**src/rtl/ram_arbiter_pkg.sv**
```systemverilog
// Shared types for the fetch/data RAM arbiter: RAM handshake states, access widths,
// arbiter FSM states and the alignment rule.
package ram_arbiter_pkg;

    typedef logic [31:0] word_t;

    typedef enum logic [1:0] {
        RAM_FREE  = 2'b00,
        RAM_ADDR  = 2'b01,
        RAM_DATA  = 2'b10,
        RAM_ERROR = 2'b11
    } ram_state_t;

    typedef enum logic [1:0] {
        BYTE = 2'b00,
        HALF = 2'b01,
        WORD = 2'b10
    } mem_width_t;

    typedef enum logic [1:0] {
        IDLE,
        BUSY,
        FAULT
    } arb_state_t;

    localparam int TIMEOUT_DEFAULT = 64;

    // Registered outputs of the arbiter, kept together so the next-state logic
    // can start from "hold everything" and override only what changes.
    typedef struct packed {
        logic       ren;
        logic       wen;
        word_t      addr;
        word_t      store;
        mem_width_t width;
        logic       i_rdy;
        logic       i_err;
        word_t      i_rdata;
        logic       d_rdy;
        logic       d_err;
        word_t      d_rdata;
    } arb_out_t;

    // Width 2'b11 is not a legal access and falls to the default arm.
    function automatic logic addr_ok(input logic [1:0] off, input mem_width_t w);
        case (w)
            BYTE:    return 1'b1;
            HALF:    return ~off[0];
            WORD:    return off == 2'b00;
            default: return 1'b0;
        endcase
    endfunction

endpackage

```
**src/rtl/ram_arbiter_if.sv**
```systemverilog
// Core-side fetch/data ports plus the RAM responder lines. The arbiter takes the
// slave view; the core/RAM environment takes the master view.
interface ram_arbiter_if;
    import ram_arbiter_pkg::*;

    logic       i_req;
    word_t      i_addr;
    logic       i_rdy;
    word_t      i_rdata;
    logic       i_err;

    logic       d_req;
    logic       d_wen;
    word_t      d_addr;
    mem_width_t d_width;
    logic       d_unsigned;
    word_t      d_wdata;
    logic       d_rdy;
    word_t      d_rdata;
    logic       d_err;

    logic       ram_ren;
    logic       ram_wen;
    word_t      ram_addr;
    word_t      ram_store;
    mem_width_t ram_width;
    ram_state_t ram_state;
    word_t      ram_load;

    modport slave (
        input  i_req, i_addr, d_req, d_wen, d_addr, d_width, d_unsigned, d_wdata,
               ram_state, ram_load,
        output i_rdy, i_rdata, i_err, d_rdy, d_rdata, d_err,
               ram_ren, ram_wen, ram_addr, ram_store, ram_width
    );

    modport master (
        output i_req, i_addr, d_req, d_wen, d_addr, d_width, d_unsigned, d_wdata,
               ram_state, ram_load,
        input  i_rdy, i_rdata, i_err, d_rdy, d_rdata, d_err,
               ram_ren, ram_wen, ram_addr, ram_store, ram_width
    );

endinterface

```
**src/rtl/ram_arbiter_load_align.sv**
```systemverilog
// Sub-word load extraction: shift the RAM word down to the addressed byte lane,
// then sign- or zero-extend to 32 bits according to the access width.
module ram_arbiter_load_align
    import ram_arbiter_pkg::*;
(
    input  word_t      raw,
    input  logic [1:0] off,
    input  mem_width_t width,
    input  logic       uns,
    output word_t      data
);

    word_t sh;

    always_comb begin
        sh = raw >> {off, 3'b000};
        case (width)
            BYTE:    data = {{24{~uns & sh[7]}}, sh[7:0]};
            HALF:    data = {{16{~uns & sh[15]}}, sh[15:0]};
            default: data = sh;
        endcase
    end

endmodule

```
**src/rtl/ram_arbiter.sv**
```systemverilog
// Round-robin arbiter of the fetch and data ports onto one RAM responder, with
// alignment checking, sub-word load extraction and a per-transaction timeout.
module ram_arbiter
    import ram_arbiter_pkg::*;
#(
    parameter int TIMEOUT = TIMEOUT_DEFAULT
) (
    input logic          ram_clk,
    input logic          nrst,
    ram_arbiter_if.slave bus
);

    localparam int CW = $clog2(TIMEOUT + 1);

    arb_state_t    state, state_n;
    arb_out_t      o, o_n;
    logic          cur_d, cur_d_n;
    logic          last_d, last_d_n;
    logic [CW-1:0] cnt, cnt_n;

    logic  fi, fd, pick_d, legal;
    logic  fin, fin_err;
    word_t fin_data, aligned;

    ram_arbiter_load_align u_align (
        .raw   (bus.ram_load),
        .off   (o.addr[1:0]),
        .width (o.width),
        .uns   (bus.d_unsigned),
        .data  (aligned)
    );

    always_ff @(posedge ram_clk or negedge nrst) begin
        if (!nrst) begin
            state  <= IDLE;
            o      <= '0;
            cur_d  <= 1'b0;
            last_d <= 1'b1;
            cnt    <= '0;
        end else begin
            state  <= state_n;
            o      <= o_n;
            cur_d  <= cur_d_n;
            last_d <= last_d_n;
            cnt    <= cnt_n;
        end
    end

    always_comb begin
        state_n  = state;
        o_n      = o;
        o_n.i_rdy = 1'b0;
        o_n.i_err = 1'b0;
        o_n.d_rdy = 1'b0;
        o_n.d_err = 1'b0;
        cur_d_n  = cur_d;
        last_d_n = last_d;
        cnt_n    = cnt;
        fin      = 1'b0;
        fin_err  = 1'b0;
        fin_data = '0;

        // A port whose rdy is showing this cycle is still holding its old request.
        fi     = bus.i_req & ~o.i_rdy;
        fd     = bus.d_req & ~o.d_rdy;
        pick_d = fd & (~fi | ~last_d);
        legal  = pick_d ? addr_ok(bus.d_addr[1:0], bus.d_width) : (bus.i_addr[1:0] == 2'b00);

        case (state)
            IDLE: begin
                if (fi | fd) begin
                    cur_d_n  = pick_d;
                    last_d_n = pick_d;
                    cnt_n    = '0;
                    if (legal) begin
                        state_n   = BUSY;
                        o_n.ren   = ~(pick_d & bus.d_wen);
                        o_n.wen   = pick_d & bus.d_wen;
                        o_n.addr  = pick_d ? bus.d_addr : bus.i_addr;
                        o_n.width = pick_d ? bus.d_width : WORD;
                        o_n.store = pick_d ? bus.d_wdata : '0;
                    end else begin
                        state_n = FAULT;
                    end
                end
            end
            BUSY: begin
                if (bus.ram_state == RAM_DATA) begin
                    fin      = 1'b1;
                    fin_data = !cur_d ? bus.ram_load : (o.wen ? '0 : aligned);
                end else if (bus.ram_state == RAM_ERROR) begin
                    fin     = 1'b1;
                    fin_err = 1'b1;
                end else if (cnt == CW'(TIMEOUT - 1)) begin
                    fin     = 1'b1;
                    fin_err = 1'b1;
                end else begin
                    cnt_n = cnt + CW'(1);
                end
            end
            FAULT: begin
                fin     = 1'b1;
                fin_err = 1'b1;
            end
            default: state_n = IDLE;
        endcase

        // Dropping the enables here gives the responder an idle cycle to clear.
        if (fin) begin
            state_n = IDLE;
            o_n.ren = 1'b0;
            o_n.wen = 1'b0;
            if (cur_d) begin
                o_n.d_rdy   = 1'b1;
                o_n.d_err   = fin_err;
                o_n.d_rdata = fin_data;
            end else begin
                o_n.i_rdy   = 1'b1;
                o_n.i_err   = fin_err;
                o_n.i_rdata = fin_data;
            end
        end
    end

    assign bus.ram_ren   = o.ren;
    assign bus.ram_wen   = o.wen;
    assign bus.ram_addr  = o.addr;
    assign bus.ram_store = o.store;
    assign bus.ram_width = o.width;
    assign bus.i_rdy     = o.i_rdy;
    assign bus.i_err     = o.i_err;
    assign bus.i_rdata   = o.i_rdata;
    assign bus.d_rdy     = o.d_rdy;
    assign bus.d_err     = o.d_err;
    assign bus.d_rdata   = o.d_rdata;

endmodule

```
**src/flat_wrapper.sv**
```systemverilog
// flat-port wrapper written by rule: the top's interface ports become plain ports
module ram_arbiter_flat import ram_arbiter_pkg::*;
#(
    parameter int TIMEOUT = TIMEOUT_DEFAULT
)
  (ram_clk, nrst, bus_i_req, bus_i_addr, bus_d_req, bus_d_wen, bus_d_addr, bus_d_width, bus_d_unsigned, bus_d_wdata, bus_ram_state, bus_ram_load, bus_i_rdy, bus_i_rdata, bus_i_err, bus_d_rdy, bus_d_rdata, bus_d_err, bus_ram_ren, bus_ram_wen, bus_ram_addr, bus_ram_store, bus_ram_width);
  ram_arbiter_if bus_i ();
  input logic ram_clk;
  input logic nrst;
  input wire logic [$bits(bus_i.i_req)-1:0] bus_i_req;
  input wire logic [$bits(bus_i.i_addr)-1:0] bus_i_addr;
  input wire logic [$bits(bus_i.d_req)-1:0] bus_d_req;
  input wire logic [$bits(bus_i.d_wen)-1:0] bus_d_wen;
  input wire logic [$bits(bus_i.d_addr)-1:0] bus_d_addr;
  input wire logic [$bits(bus_i.d_width)-1:0] bus_d_width;
  input wire logic [$bits(bus_i.d_unsigned)-1:0] bus_d_unsigned;
  input wire logic [$bits(bus_i.d_wdata)-1:0] bus_d_wdata;
  input wire logic [$bits(bus_i.ram_state)-1:0] bus_ram_state;
  input wire logic [$bits(bus_i.ram_load)-1:0] bus_ram_load;
  output wire logic [$bits(bus_i.i_rdy)-1:0] bus_i_rdy;
  output wire logic [$bits(bus_i.i_rdata)-1:0] bus_i_rdata;
  output wire logic [$bits(bus_i.i_err)-1:0] bus_i_err;
  output wire logic [$bits(bus_i.d_rdy)-1:0] bus_d_rdy;
  output wire logic [$bits(bus_i.d_rdata)-1:0] bus_d_rdata;
  output wire logic [$bits(bus_i.d_err)-1:0] bus_d_err;
  output wire logic [$bits(bus_i.ram_ren)-1:0] bus_ram_ren;
  output wire logic [$bits(bus_i.ram_wen)-1:0] bus_ram_wen;
  output wire logic [$bits(bus_i.ram_addr)-1:0] bus_ram_addr;
  output wire logic [$bits(bus_i.ram_store)-1:0] bus_ram_store;
  output wire logic [$bits(bus_i.ram_width)-1:0] bus_ram_width;
  assign bus_i.i_req = bus_i_req;
  assign bus_i.i_addr = bus_i_addr;
  assign bus_i.d_req = bus_d_req;
  assign bus_i.d_wen = bus_d_wen;
  assign bus_i.d_addr = bus_d_addr;
  assign bus_i.d_width = bus_d_width;
  assign bus_i.d_unsigned = bus_d_unsigned;
  assign bus_i.d_wdata = bus_d_wdata;
  assign bus_i.ram_state = bus_ram_state;
  assign bus_i.ram_load = bus_ram_load;
  assign bus_i_rdy = bus_i.i_rdy;
  assign bus_i_rdata = bus_i.i_rdata;
  assign bus_i_err = bus_i.i_err;
  assign bus_d_rdy = bus_i.d_rdy;
  assign bus_d_rdata = bus_i.d_rdata;
  assign bus_d_err = bus_i.d_err;
  assign bus_ram_ren = bus_i.ram_ren;
  assign bus_ram_wen = bus_i.ram_wen;
  assign bus_ram_addr = bus_i.ram_addr;
  assign bus_ram_store = bus_i.ram_store;
  assign bus_ram_width = bus_i.ram_width;
  ram_arbiter #(.TIMEOUT(TIMEOUT)) u_core (.ram_clk(ram_clk), .nrst(nrst), .bus(bus_i));
endmodule
```
**config.mk**
```make
export PLATFORM = asap7
export DESIGN_NAME = ram_arbiter_flat
export DESIGN_NICKNAME = d
export VERILOG_FILES = /design/src/rtl/ram_arbiter_pkg.sv /design/src/rtl/ram_arbiter_if.sv /design/src/rtl/ram_arbiter_load_align.sv /design/src/rtl/ram_arbiter.sv /design/src/flat_wrapper.sv
export SDC_FILE = /design/constraint.sdc
export NUM_CORES = 1
export LEC_CHECK = 0
export ABC_AREA = 1
export BUFFER_PORTS_ARGS = -buffer_cell BUFx2_ASAP7_75t_R
export CAP_MARGIN = 25
export CORE_AREA = 0.8 0.8 18.4 14.2
export CORNER = TC
export DETAILED_ROUTE_END_ITERATION = 12
export DIE_AREA = 0 0 19.2 15
export PLACE_DENSITY = 0.87
export SYNTH_ARGS = -nofsm -noshare
export SYNTH_HDL_FRONTEND = slang
export SYNTH_SLANG_ARGS = --single-unit
export TNS_END_PERCENT = 5
```
**constraint.sdc**
```tcl
# times in ps, capacitances in fF
create_clock -name ram_clk -period 494 [get_ports ram_clk]
set_input_delay 49.4 -clock ram_clk [delete_from_list [all_inputs] [get_ports ram_clk]]
set_output_delay 49.4 -clock ram_clk [all_outputs]
set_load 1 [all_outputs]
```
---- After elaboration in Yosys (flattened, before gate mapping) ----
Cells that the tools add are included.
storage, ports and cells
  output and inout port bits .............. 136
  word-level logic and storage cells ...... 96
  input bits .............................. 138
  register bits after elaboration ......... 147
cells by class
  shift operators ......................... 1
  $add $sub $neg .......................... 1
  muxes and demuxes ....................... 32
  equality and inequality tests ........... 14
  bitwise gates (word level) .............. 16
  reduce and logical (&&, ||, !) cells .... 17
operator list
  kind                                                                   number
  68-bit 2-to-1 mux                                                      4
  32-bit 2-to-1 mux                                                      6
  34-bit 2-to-1 mux                                                      2
  32-bit case mux with 2 select lines                                    1
  32-bit by 5-bit right shift with 32-bit output                         1
  7-bit 2-to-1 mux                                                       4
  7-bit case mux with 2 select lines                                     1
  2-bit logical NOT                                                      5
  2-bit 2-to-1 mux                                                       5
  2-bit equality test, second input constant                             4
  1-bit NOT                                                              8
  2-bit AND reduction                                                    4
  2-bit nonzero test                                                     4
  7-bit by 1-bit adder with 7-bit output, second input constant          1
  7-bit by 6-bit equality test with 1-bit output, second input constant  1
  1-bit AND                                                              6
  2-bit by 1-bit equality test with 1-bit output, second input constant  3
  2-bit != test, second input constant                                   3
  3-bit AND reduction                                                    2
  1-bit 2-to-1 mux                                                       5
  5-bit AND reduction                                                    1
  2-bit by 1-bit != test with 1-bit output, second input constant        2
  1-bit case mux with 2 select lines                                     2
  2-bit case mux with 2 select lines                                     1
  other kinds (4)                                                        5

---- Longest topological paths before layout ----
Gate-level depths: netlist of the first run.
  word-level depth ........................ 11
  gate-level depth with buffers ........... 11
  depth with buffers taken out ............ 9

---- Hierarchy ----
A second synthesis of the first run with hierarchy kept.
unflattened totals
  cells, all modules ...................... 1104
  area total of the unflattened synthesis .. 143.103 um^2
by module, submodules not included
  module                  cells each  area each (um^2)  seq. area each (um^2)  times used
  ram_arbiter             954         128.960           55.725                 1
  ram_arbiter_load_align  150         14.143            0.000                  1

---- Least setup slack after synthesis of the first run ----
OpenSTA, ideal clock, no wires.
  kind .................................... register -> register
  start point ............................. register u_core.cnt[0]
  end point ............................... register u_core.o, in the netlist u_core.bus.i_rdata[2]
  arrival ................................. 299.6 ps
  slack ................................... 165.9 ps
  cell stages (with the launch flop) ...... 12
  path buffers ............................ 3
  path through ............................ DFFASRHQNx1 NOR2x2 NAND2x2 NOR2x1 AOI21x1 OAI21x1 BUFx6f NAND2x2 BUFx3 BUFx3 NAND2x1 OAI21x1
on the way
  longest elaborated chain between the ends .. 6
ends and longest elaborated chain
  item                                            RTL line           RTL
  from (decl)                                     ram_arbiter.sv:19  logic [CW-1:0] cnt, cnt_n;
  from (signal assigned)                          ram_arbiter.sv:45  cnt <= cnt_n;
  7-bit by 6-bit equality test with 1-bit output  ram_arbiter.sv:94  end else if (cnt == CW'(TIMEOUT - 1)) begin
  1-bit 2-to-1 mux                                ram_arbiter.sv:94
  1-bit 2-to-1 mux                                ram_arbiter.sv:91  end else if (bus.ram_state == RAM_ERROR) begin
  1-bit 2-to-1 mux                                ram_arbiter.sv:88  if (bus.ram_state == RAM_DATA) begin
  1-bit case mux with 2 select lines              ram_arbiter.sv:69  case (state)
  2-bit AND reduction (no line)                   -
  to (signal assigned)                            ram_arbiter.sv:42  o <= o_n;
  to (decl)                                       ram_arbiter.sv:16  arb_out_t o, o_n;
Every way passes these cells.
A chain may end at the register's enable or synchronous reset.

---- Worst setup path after layout of the first run ----
  start point ............................. register u_core.cur_d
  end point ............................... register u_core.o, in the netlist u_core.bus.d_rdata[30]
on the way
  longest elaborated chain between the ends .. 3
  elaborated cells on any way between the ends .. 4
  classes of those cells .................. mux (3); reduce/logical (1)
ends and longest elaborated chain
  item                    RTL line           RTL
  from (decl)             ram_arbiter.sv:17  logic cur_d, cur_d_n;
  from (signal assigned)  ram_arbiter.sv:43  cur_d <= cur_d_n;
  32-bit 2-to-1 mux       ram_arbiter.sv:90  fin_data = !cur_d ? bus.ram_load : (o.wen ? '0 : aligned);
  32-bit 2-to-1 mux       ram_arbiter.sv:88
  32-bit 2-to-1 mux       ram_arbiter.sv:69
Several ways; a longest one is shown, not always the timed one.

==> results of run 1 <==
==> power by group through the flow <==
stage / combinational (mW) / clock, mW / sequential (mW)
2_1_floorplan: 0.903 / 0 / 0.566
3_3_place_gp: 1.10 / 0 / 0.584
3_5_place_dp: 1.11 / 0 / 0.586
4_1_cts: 1.12 / 0.307 / 0.580
5_1_grt: 1.18 / 0.319 / 0.588
6_report: 1.13 / 0.305 / 0.580
==> cell type report <==
type,instances,area share
sequential,147,0.330
timing repair buffer,343,0.153
clock buffer,18,0.0210
tap,98,0.0169
clock inverter,12,0.00614
multi-input combinational,630,0.391
tie,147,0.0381
inverter,166,0.0435
==> flip-flops by register name (all words and copies together), names as in the netlist, 2 cells and up <==
register and count:
u_core.bus.d_rdata 32, u_core.bus.i_rdata 32, u_core.bus.ram_addr 32, u_core.bus.ram_store 32, u_core.bus.ram_width 2, u_core.cnt 7, u_core.state 2
==> metal layers <==
metal	wire length, µm	vias to the layer above	GRT usage	part of all wire
M7	0	-	0	0
M6	0	0	0	0
M5	135	0	0.0403	0.044
M4	455	152	0.0476	0.15
M3	1420	888	0.242	0.46
M2	1070	5633	0.322	0.35
M1	-	3964	-	-
==> critical path: stages (launching register included) <==
cell         delay [ps]
DFFASRHQNx1         107
NOR2x1               22
BUFx3                47
INVx1                67
AO21x1               39
AOI21x1              15
OAI21x1              19
AOI21x1              19
==> synthesized netlist by cell type, drive strengths merged, types with 3 or more instances <==
library cell / count / share of area
OAI21: 161 / 0.14
INV: 166 / 0.054
NAND3: 22 / 0.026
AOI211: 16 / 0.021
AND3: 46 / 0.030
NOR2: 44 / 0.029
OR2: 3 / 0.0019
BUF: 70 / 0.043
AO21: 56 / 0.036
AND2: 59 / 0.039
DFFASRHQN: 147 / 0.41
AOI21: 66 / 0.057
NAND2: 119 / 0.079
OA21: 32 / 0.024
==> cells by family after synthesis <==
| logic type | after synthesis | synth area share |
|---|---|---|
| compound gates | 333 | 0.280 |
| xor+xnor | 2 | 0.00238 |
| buf+inv | 236 | 0.0976 |
| flops | 147 | 0.413 |
| other cells | 1 | 0.000325 |
| simple gates | 295 | 0.206 |
==> through the flow <==
stage / instance area [µm²] / utilization
final: 169 / 0.726
after global routing: 169 / 0.726
after CTS: 168 / 0.723
after detailed placement: 160 / 0.691
after global placement: 160 / 0.691
after floorplan: 141 / -
==> path summary, 6_finish.rpt <==
check / slack, ps / start / endpoint
setup / recovery: 126 / u_core.cur_d / u_core.bus.d_rdata[30]
hold / removal: 2 / bus_d_wdata[27] / u_core.bus.ram_store[27]
setup reg to reg: 126 / u_core.cur_d / u_core.bus.d_rdata[30]
hold reg to reg: 56 / u_core.bus.ram_addr[18] / u_core.bus.ram_addr[18]
max in group asynchronous: 306 / nrst / u_core.bus.i_rdy
min in group asynchronous: 7 / nrst / u_core.bus.ram_addr[26]
==> flow_metrics.tcl, run 1 <==
set metrics [dict create \
    status "finished, final reports clean" \
    power.switching_mw 0.907 \
    die_w_um 19.2 \
    hold_viol 0 \
    routabilityCongestion 0.591 \
    swShare 0.451 \
    rsz0062_at_grt "no" \
    synthCells 1014 \
    layout.cells.non_filler 1561 \
    synth-seq-cells 147 \
    drive_above_1_share 0.328 \
    holdBufCountCts 38 \
    root_buffer "BUFx4" \
    endpoint_kind "register" \
    drt_first_iter_violations 375 \
    clk_latency_ps 85 \
    ys.flop_type "DFFASRHQNx1" \
    yosysWarnings 1 \
    worst_pin_slew_ps 296 \
    vdd_drop_max_mv 4.27 \
    dr.pass1.iters 6 \
    seq_power_share 0.288 \
    slew_viol_final 0 \
    cts_sinks 147 \
    postRouteWirelength_um 3080 \
    cp_max_fo 24 \
    wl_per_cell_um 1.98 \
    nNetsFinal 1590 \
    power_mw 2.01 \
    initial_core_util 0.580 \
    clockBufferDepth 2 \
    p_leak_nw 117 \
    syn_avg_cell_area_um2 0.133 \
    grt_max_degree 81 \
    fmax_mhz 2720 \
    io_buffers 273 \
    num_vias 10637 \
    grt_pass1_vias 9814 \
    synthToLayoutAreaGrowth_pct 25.1 \
    post_cts_resized 0 \
    max-slew-margin-rel 0.0751 \
    hold_path_depth 4 \
    die_h_um 15 \
    period_needed_ps 368 \
    vias_per_cell 6.81 \
    worstPathRequired_ps 556 \
    final_common_cell "BUFx2" \
    coreArea_um2 232 \
    synthArstFlopShare 1.00 \
    period_share 0.744 \
    grt_usage 0.131 \
    placementRows 49 \
    holdCritPathClass "primary input to register" \
    fin_setup_tns_ps 0 \
    synth_area_um2 135 \
    cts_setup_buffers 0 \
    place_hpwl_um 2300 \
    pwr-share-clk 0.151 \
    reg2reg_depth 7 \
    placed_cells 1483 \
    clkTransAtPathRegs_ps 16 \
    seqCellArea_um2 55.7 \
    cts_buffers 17 \
    io_pins 274 \
    fin_ws_ps 126 \
    post-place-ws_ps 135 \
    startpoint_type "register" \
    skew_ps 6.15 \
    seq_area_frac_synth 0.413 \
    combPwrFrac 0.560 \
    setup_viol 0 \
    multi_input_area_um2 65.9 \
    power_density_nw_per_um2 11900 \
    ys_types 28 \
    crit_arrival_ps 430 \
    cts_tree "built" \
    fin_hold_ws_ps 1.93 \
    cap_violations 0 \
    htree_levels 4 \
    critPathKind "register to register" \
    final_cell_mix "319 x BUFx2, 161 x INVx1, 161 x OAI21x1, 147 x DFFASRHQNx1, 147 x TIEHIx1" \
    grt_pass1_wl_um 4860 \
    die-area_um2 288 \
    n_antenna_cell 0 \
    grt.overflow.total 0 \
    ant_nets 0 \
    route.detailed.drc 0 \
    p_int_mw 1.11 \
    nFillCells 1197 \
]
Power figures use the tool's default switching activity.
==> run 2, diff against run 1 <==
Settings changed: CORE_AREA 0.8 0.8 18.4 14.2 to 0.8 0.8 19 14.7, DIE_AREA 0 0 19.2 15 to 0 0 19.8 15.5, PLACE_DENSITY 0.87 to 0.82.
Clock period 494 ps to 360 ps, I/O delays scaled along.
==> flow_metrics.tcl, run 2 (same netlist as run 1, synthesis figures left out) <==
set metrics [dict create \
    fin_setup_tns_ps 0 \
    grt_pass1_vias 10347 \
    power_mw 2.86 \
    dr.pass1.iters 4 \
    nFillCells 1283 \
    power.switching_mw 1.29 \
    initial_core_util 0.539 \
    max-slew-margin-rel 0.428 \
    drt_first_iter_violations 276 \
    worst_pin_slew_ps 183 \
    io_pins 274 \
    path_buf_inv 2 \
    wl_per_cell_um 1.93 \
    endpoint_kind "register" \
    cap_violations 0 \
    p_leak_nw 127 \
    seqCellArea_um2 55.7 \
    coreArea_um2 250 \
    nNetsFinal 1677 \
    placementRows 51 \
    cp_slowest_cell "DFFASRHQNx1" \
    grt.overflow.total 0 \
    cp_max_fo 54 \
    multi_input_area_um2 66.9 \
    crit_chain "AND2x4 > NAND2x2 > NAND2x2 > NOR2x1 > INVx1 > AOI21x1 > NOR2x2 > BUFx24 > NAND2x2 > OAI21x1" \
    vdd_drop_max_mv 7.19 \
    route.detailed.drc 0 \
    pwr-share-clk 0.158 \
    worstPathRequired_ps 435 \
    die_h_um 15.5 \
    final_core_util 0.712 \
    post-place-ws_ps 29.0 \
    clk_latency_ps 84 \
    cpMostUsedCell "NAND2x2" \
    place_hpwl_um 2310 \
    vias_per_cell 6.61 \
    critPathMaxStageDelay_ps 64 \
    period_needed_ps 343 \
    fin_ws_ps 17.1 \
    n_antenna_cell 0 \
    status "finished, final reports clean" \
    die-area_um2 307 \
    ant_nets 0 \
    final_common_cell "BUFx2" \
    drive_above_1_share 0.378 \
    grt_pass1_wl_um 5080 \
    cts_tree "built" \
    die_w_um 19.8 \
    combPwrFrac 0.566 \
    hold_viol 0 \
    holdCritPathClass "primary input to register" \
    io_buffers 273 \
    skew_ps 4.94 \
    cts_sinks 147 \
    grt_max_degree 108 \
    setup_viol 0 \
    swShare 0.449 \
    cts_buffers 17 \
    root_buffer "BUFx4" \
    critPathTopFamily "simple AND/OR/NAND/NOR gates" \
    p_int_mw 1.58 \
    period_share 0.952 \
    startpoint_type "register" \
    routabilityCongestion 0.599 \
    clkTransAtPathRegs_ps 18 \
    power_density_nw_per_um2 16100 \
    clockBufferDepth 2 \
    num_vias 10930 \
    synthToLayoutAreaGrowth_pct 32.0 \
    seq_power_share 0.276 \
    slew_viol_final 0 \
    rsz0062_at_grt "no" \
    htree_levels 4 \
    postRouteWirelength_um 3190 \
    crit_arrival_ps 418 \
    critPathKind "register to register" \
    fmax_mhz 2920 \
    grt_usage 0.127 \
    final_cell_mix "398 x BUFx2, 161 x INVx1, 161 x OAI21x1, 147 x DFFASRHQNx1, 147 x TIEHIx1" \
]
[run 2: changes by cell type in the layout (fill, tap and decap cells not counted), moves of 2 or more]
cell     before  now
INVx3         6    3
NAND2x1     114   97
BUFx6f        6   12
BUFx3        16   18
NAND2x2       5   22
BUFx2       319  398
[run 2: layer usage]
metal | routed length, µm | share of wire | global-route usage | up-vias
M2 | 1140 | 0.36 | 0.312 | 5813
M3 | 1440 | 0.45 | 0.233 | 821
M6 | 0 | 0 | 0 | 0
M5 | 114 | 0.036 | 0.0304 | 0
M7 | 0 | 0 | 0 | -
M4 | 485 | 0.15 | 0.0548 | 156
M1 | - | - | - | 4140
[run 2: per-stage QoR]
| step | hold WS (ps) | cell area (µm²) | instances |
|---|---|---|---|
| floorplan | 9.33 | 141 | 1160 |
| global placement | 56.1 | 162 | 1493 |
| detailed placement | 56.7 | 162 | 1494 |
| CTS | 0.345 | 176 | 1647 |
| global route | 0.587 | 178 | 1654 |
| finish | 2.53 | 178 | 1654 |
[run 2: path summary, 6_finish.rpt]
path                                           from                  endpoint  slack [ps]  cells past startpoint
hold / removal                       bus_d_addr[19]   u_core.bus.ram_addr[19]           3                      5
setup / recovery                   u_core.bus.i_rdy   u_core.bus.ram_addr[19]          17                     10
setup reg to reg                   u_core.bus.i_rdy   u_core.bus.ram_addr[19]          17                     10
hold reg to reg            u_core.bus.ram_store[27]  u_core.bus.ram_store[27]          56                      1
min in group asynchronous                      nrst    u_core.bus.d_rdata[26]          15                      4
max in group asynchronous                      nrst    u_core.bus.i_rdata[25]         267                      4
[run 2: final cells by class]
| cell class | count | area share |
|---|---|---|
| Inverter | 166 | 0.0412 |
| Sequential cell | 147 | 0.313 |
| Tie cell | 147 | 0.0361 |
| Clock buffer | 20 | 0.0216 |
| Clock inverter | 12 | 0.00893 |
| Timing Repair Buffer | 430 | 0.186 |
| Tap cell | 102 | 0.0167 |
| Multi-Input combinational cell | 630 | 0.376 |
[run 2: timing repair]
item                                    4_1_cts  5_1_grt
endpoints found under the setup margin        0       61
hold endpoints to repair                    147        4
setup buffers                                 0        2
hold buffers                                121        4
resized for setup                             0       18
[run 2: power groups by stage]
stage | Clock (mW) | Combinational, mW | Sequential, mW
3_3_place_gp | 0 | 1.54 | 0.798
3_5_place_dp | 0 | 1.56 | 0.799
4_1_cts | 0.454 | 1.58 | 0.791
5_1_grt | 0.469 | 1.70 | 0.801
6_report | 0.451 | 1.62 | 0.792
2_1_floorplan | 0 | 1.24 | 0.777
[run 2: tightest hold or removal path, cell delays in order]
cell	delay, ps
BUFx2	15
AND3x1	14
AO21x1	19
NAND2x2	10
OAI21x1	8
==> run 3, diff against run 2 <==
Settings changed: CORE_AREA 0.8 0.8 19 14.7 to 0.8 0.8 19.6 15.1, DIE_AREA 0 0 19.8 15.5 to 0 0 20.4 15.9, SYNTH_HIERARCHICAL from default to 1, SYNTH_MINIMUM_KEEP_SIZE from default to 0.
==> flow_metrics.tcl, run 3 <==
set metrics [dict create \
    ant_nets 0 \
    p_leak_nw 132 \
    ys_types 27 \
    syn_avg_cell_area_um2 0.130 \
    period_needed_ps 362 \
    hp-start "bus_d_wdata[1]" \
    power_density_nw_per_um2 17400 \
    r2r_end "u_core/bus.i_rdata[15]" \
    multi_input_area_um2 68.9 \
    synth_area_um2 143 \
    n_antenna_cell 0 \
    cp_slowest_cell "DFFASRHQNx1" \
    critPathTopFamily "flip-flops" \
    htree_levels 4 \
    violations "max-slew violations, negative setup slack" \
    cap_violations 0 \
    synthArstFlopShare 1.00 \
    seqCellArea_um2 55.7 \
    postRouteWirelength_um 3480 \
    ys.flop_type "DFFASRHQNx1" \
    whs_endpoint "u_core/bus.ram_store[1]" \
    die-area_um2 324 \
    status "finished with violations" \
    grt.overflow.total 0 \
    cp_max_fo 99 \
    initial_core_util 0.544 \
    fmax_mhz 2760 \
    final_common_cell "BUFx2" \
    wl_per_cell_um 1.89 \
    hold_viol 0 \
    die_h_um 15.9 \
    fin_ws_ps -1.68 \
    crit_arrival_ps 425 \
    path_buf_inv 2 \
    r2r_slack_ps -2 \
    cts_sinks 147 \
    cts_tree "built" \
    placementRows 52 \
    max-slew-margin-rel -0.0498 \
    reg2reg_depth 6 \
    vdd_drop_max_mv 7.46 \
    synthCells 1104 \
    yosysWarnings 34 \
    crit_path_start "u_core/cur_d" \
    synth_top_area_cell "DFFASRHQNx1" \
    startpoint_type "register" \
    layout.cells.non_filler 1838 \
    worst_pin_slew_ps 336 \
    clkTransAtPathRegs_ps 18 \
    hold_path_depth 5 \
    setup_viol 2 \
    grt_usage 0.134 \
    place_hpwl_um 2370 \
    final_cell_mix "492 x BUFx2, 264 x INVx1, 147 x DFFASRHQNx1, 147 x TIEHIx1, 115 x AOI21x1" \
    final_cell_area_um2 192 \
    crit_chain "INVx5 > BUFx10 > OAI22x1 > AND2x2 > NOR3x1 > NOR2x1" \
    slew_viol_final 23 \
    drive_above_1_share 0.385 \
    cts_buffers 17 \
    clk_latency_ps 85 \
    route.detailed.drc 0 \
    synthTopCellsByArea "DFFASRHQNx1 39%, AOI21x1 9.4%, INVx1 8.1%" \
    critPathMaxStageDelay_ps 76 \
    coreArea_um2 263 \
    dpl_cell_area_um2 170 \
    root_buffer "BUFx4" \
    synth_common_cells "265 x INVx1, 147 x DFFASRHQNx1, 115 x AOI21x1" \
    io_pins 274 \
    rsz0062_at_grt "no" \
    post_cts_resized 0 \
    grt_pass1_wl_um 5590 \
    die_w_um 20.4 \
    power_mw 3.35 \
    endpoint_kind "register" \
    routabilityCongestion 0.595 \
    seq_area_frac_synth 0.389 \
    placed_cells 1586 \
    yosysMostFrequentCell "INVx1" \
    final_core_util 0.730 \
    holdCritPathClass "primary input to register" \
    dr.pass1.iters 4 \
    worstPathRequired_ps 423 \
    vias_per_cell 6.42 \
    io_buffers 273 \
    period_share 1.00 \
    nNetsFinal 1859 \
    fin_setup_tns_ps -2.66 \
    drt_first_iter_violations 274 \
    rr_startpoint "u_core/cur_d" \
    critPathKind "register to register" \
    clockBufferDepth 2 \
    skew_ps 5.73 \
    synth-seq-cells 147 \
    synthToLayoutAreaGrowth_pct 34.2 \
    nFillCells 1262 \
    grt_pass1_vias 11463 \
    grt_max_degree 100 \
    num_vias 11799 \
    yosys.area.top_type_share 0.389 \
]
[run 3: changes by cell type after synthesis, moves of 23 or more]
cell     delta
AND2x2     +23
AND3x1     -40
AO21x1     -26
AOI21x1    +49
INVx1     +103
NAND2x1    -38
NOR2x1     +44
NOR3x1     +67
OA21x2     -25
OAI21x1   -105
OAI22x1    +65
[run 3: area by class of cell]
cell class                      count  share of cell area
Tap cell                          104              0.0158
Clock inverter                     14              0.0130
Inverter                          268              0.0616
Tie cell                          147              0.0335
Clock buffer                       18              0.0185
Multi-Input combinational cell    618               0.359
Sequential cell                   147               0.290
Timing Repair Buffer              522               0.208
[run 3: metal layers]
layer	global-route usage	wire, µm	up-vias
M1	-	-	4506
M2	0.298	1220	6291
M3	0.262	1670	817
M4	0.0562	415	185
M5	0.0458	183	0
M6	0	0	0
M7	0	0	-
[run 3: worst max-delay path by stage]
stage,depth (start not counted),end,slack [ps]
6_report,6,u_core/bus.i_rdata[15],-2
5_1_grt,12,u_core/bus.i_rdata[22],3
4_1_cts,12,u_core/bus.i_rdata[31],23
3_5_place_dp,12,u_core/bus.i_rdata[31],21
3_3_place_gp,12,u_core/bus.d_rdata[31],29
2_1_floorplan,13,u_core/bus.d_rdata[23],8
[run 3: cells by family after synthesis]
logic type / after synthesis / synth area share
flops: 147 / 0.389
buf+inv: 338 / 0.129
compound gates: 282 / 0.237
other cells: 1 / 0.000306
simple gates: 336 / 0.245
[run 3: timing repair]
| item | 4_1_cts | 5_1_grt |
|---|---|---|
| setup buffers | 0 | 0 |
| hold buffers | 217 | 3 |
| hold endpoints to repair | 105 | 3 |
[run 3: through the flow]
stage	hold WS, ps	setup WS (ps)
6_report	4.30	-1.68
5_1_grt	0.492	2.80
4_1_cts	0.150	23.1
3_5_place_dp	56.0	21.1
3_3_place_gp	55.3	28.9
2_1_floorplan	9.33	7.99
[run 3: where the power goes]
| part | switching [mW] | internal (mW) |
|---|---|---|
| sequential | 0.0944 | 0.765 |
| combinational | 1.20 | 0.817 |
| clock | 0.235 | 0.232 |
| total | 1.53 | 1.81 |
[run 3: worst register-to-register path, stage by stage, from the launching register on]
cell and delay (ps):
DFFASRHQNx1 76, INVx5 12, BUFx10 32, OAI22x1 150, AND2x2 34, NOR3x1 19
NOR2x1 19
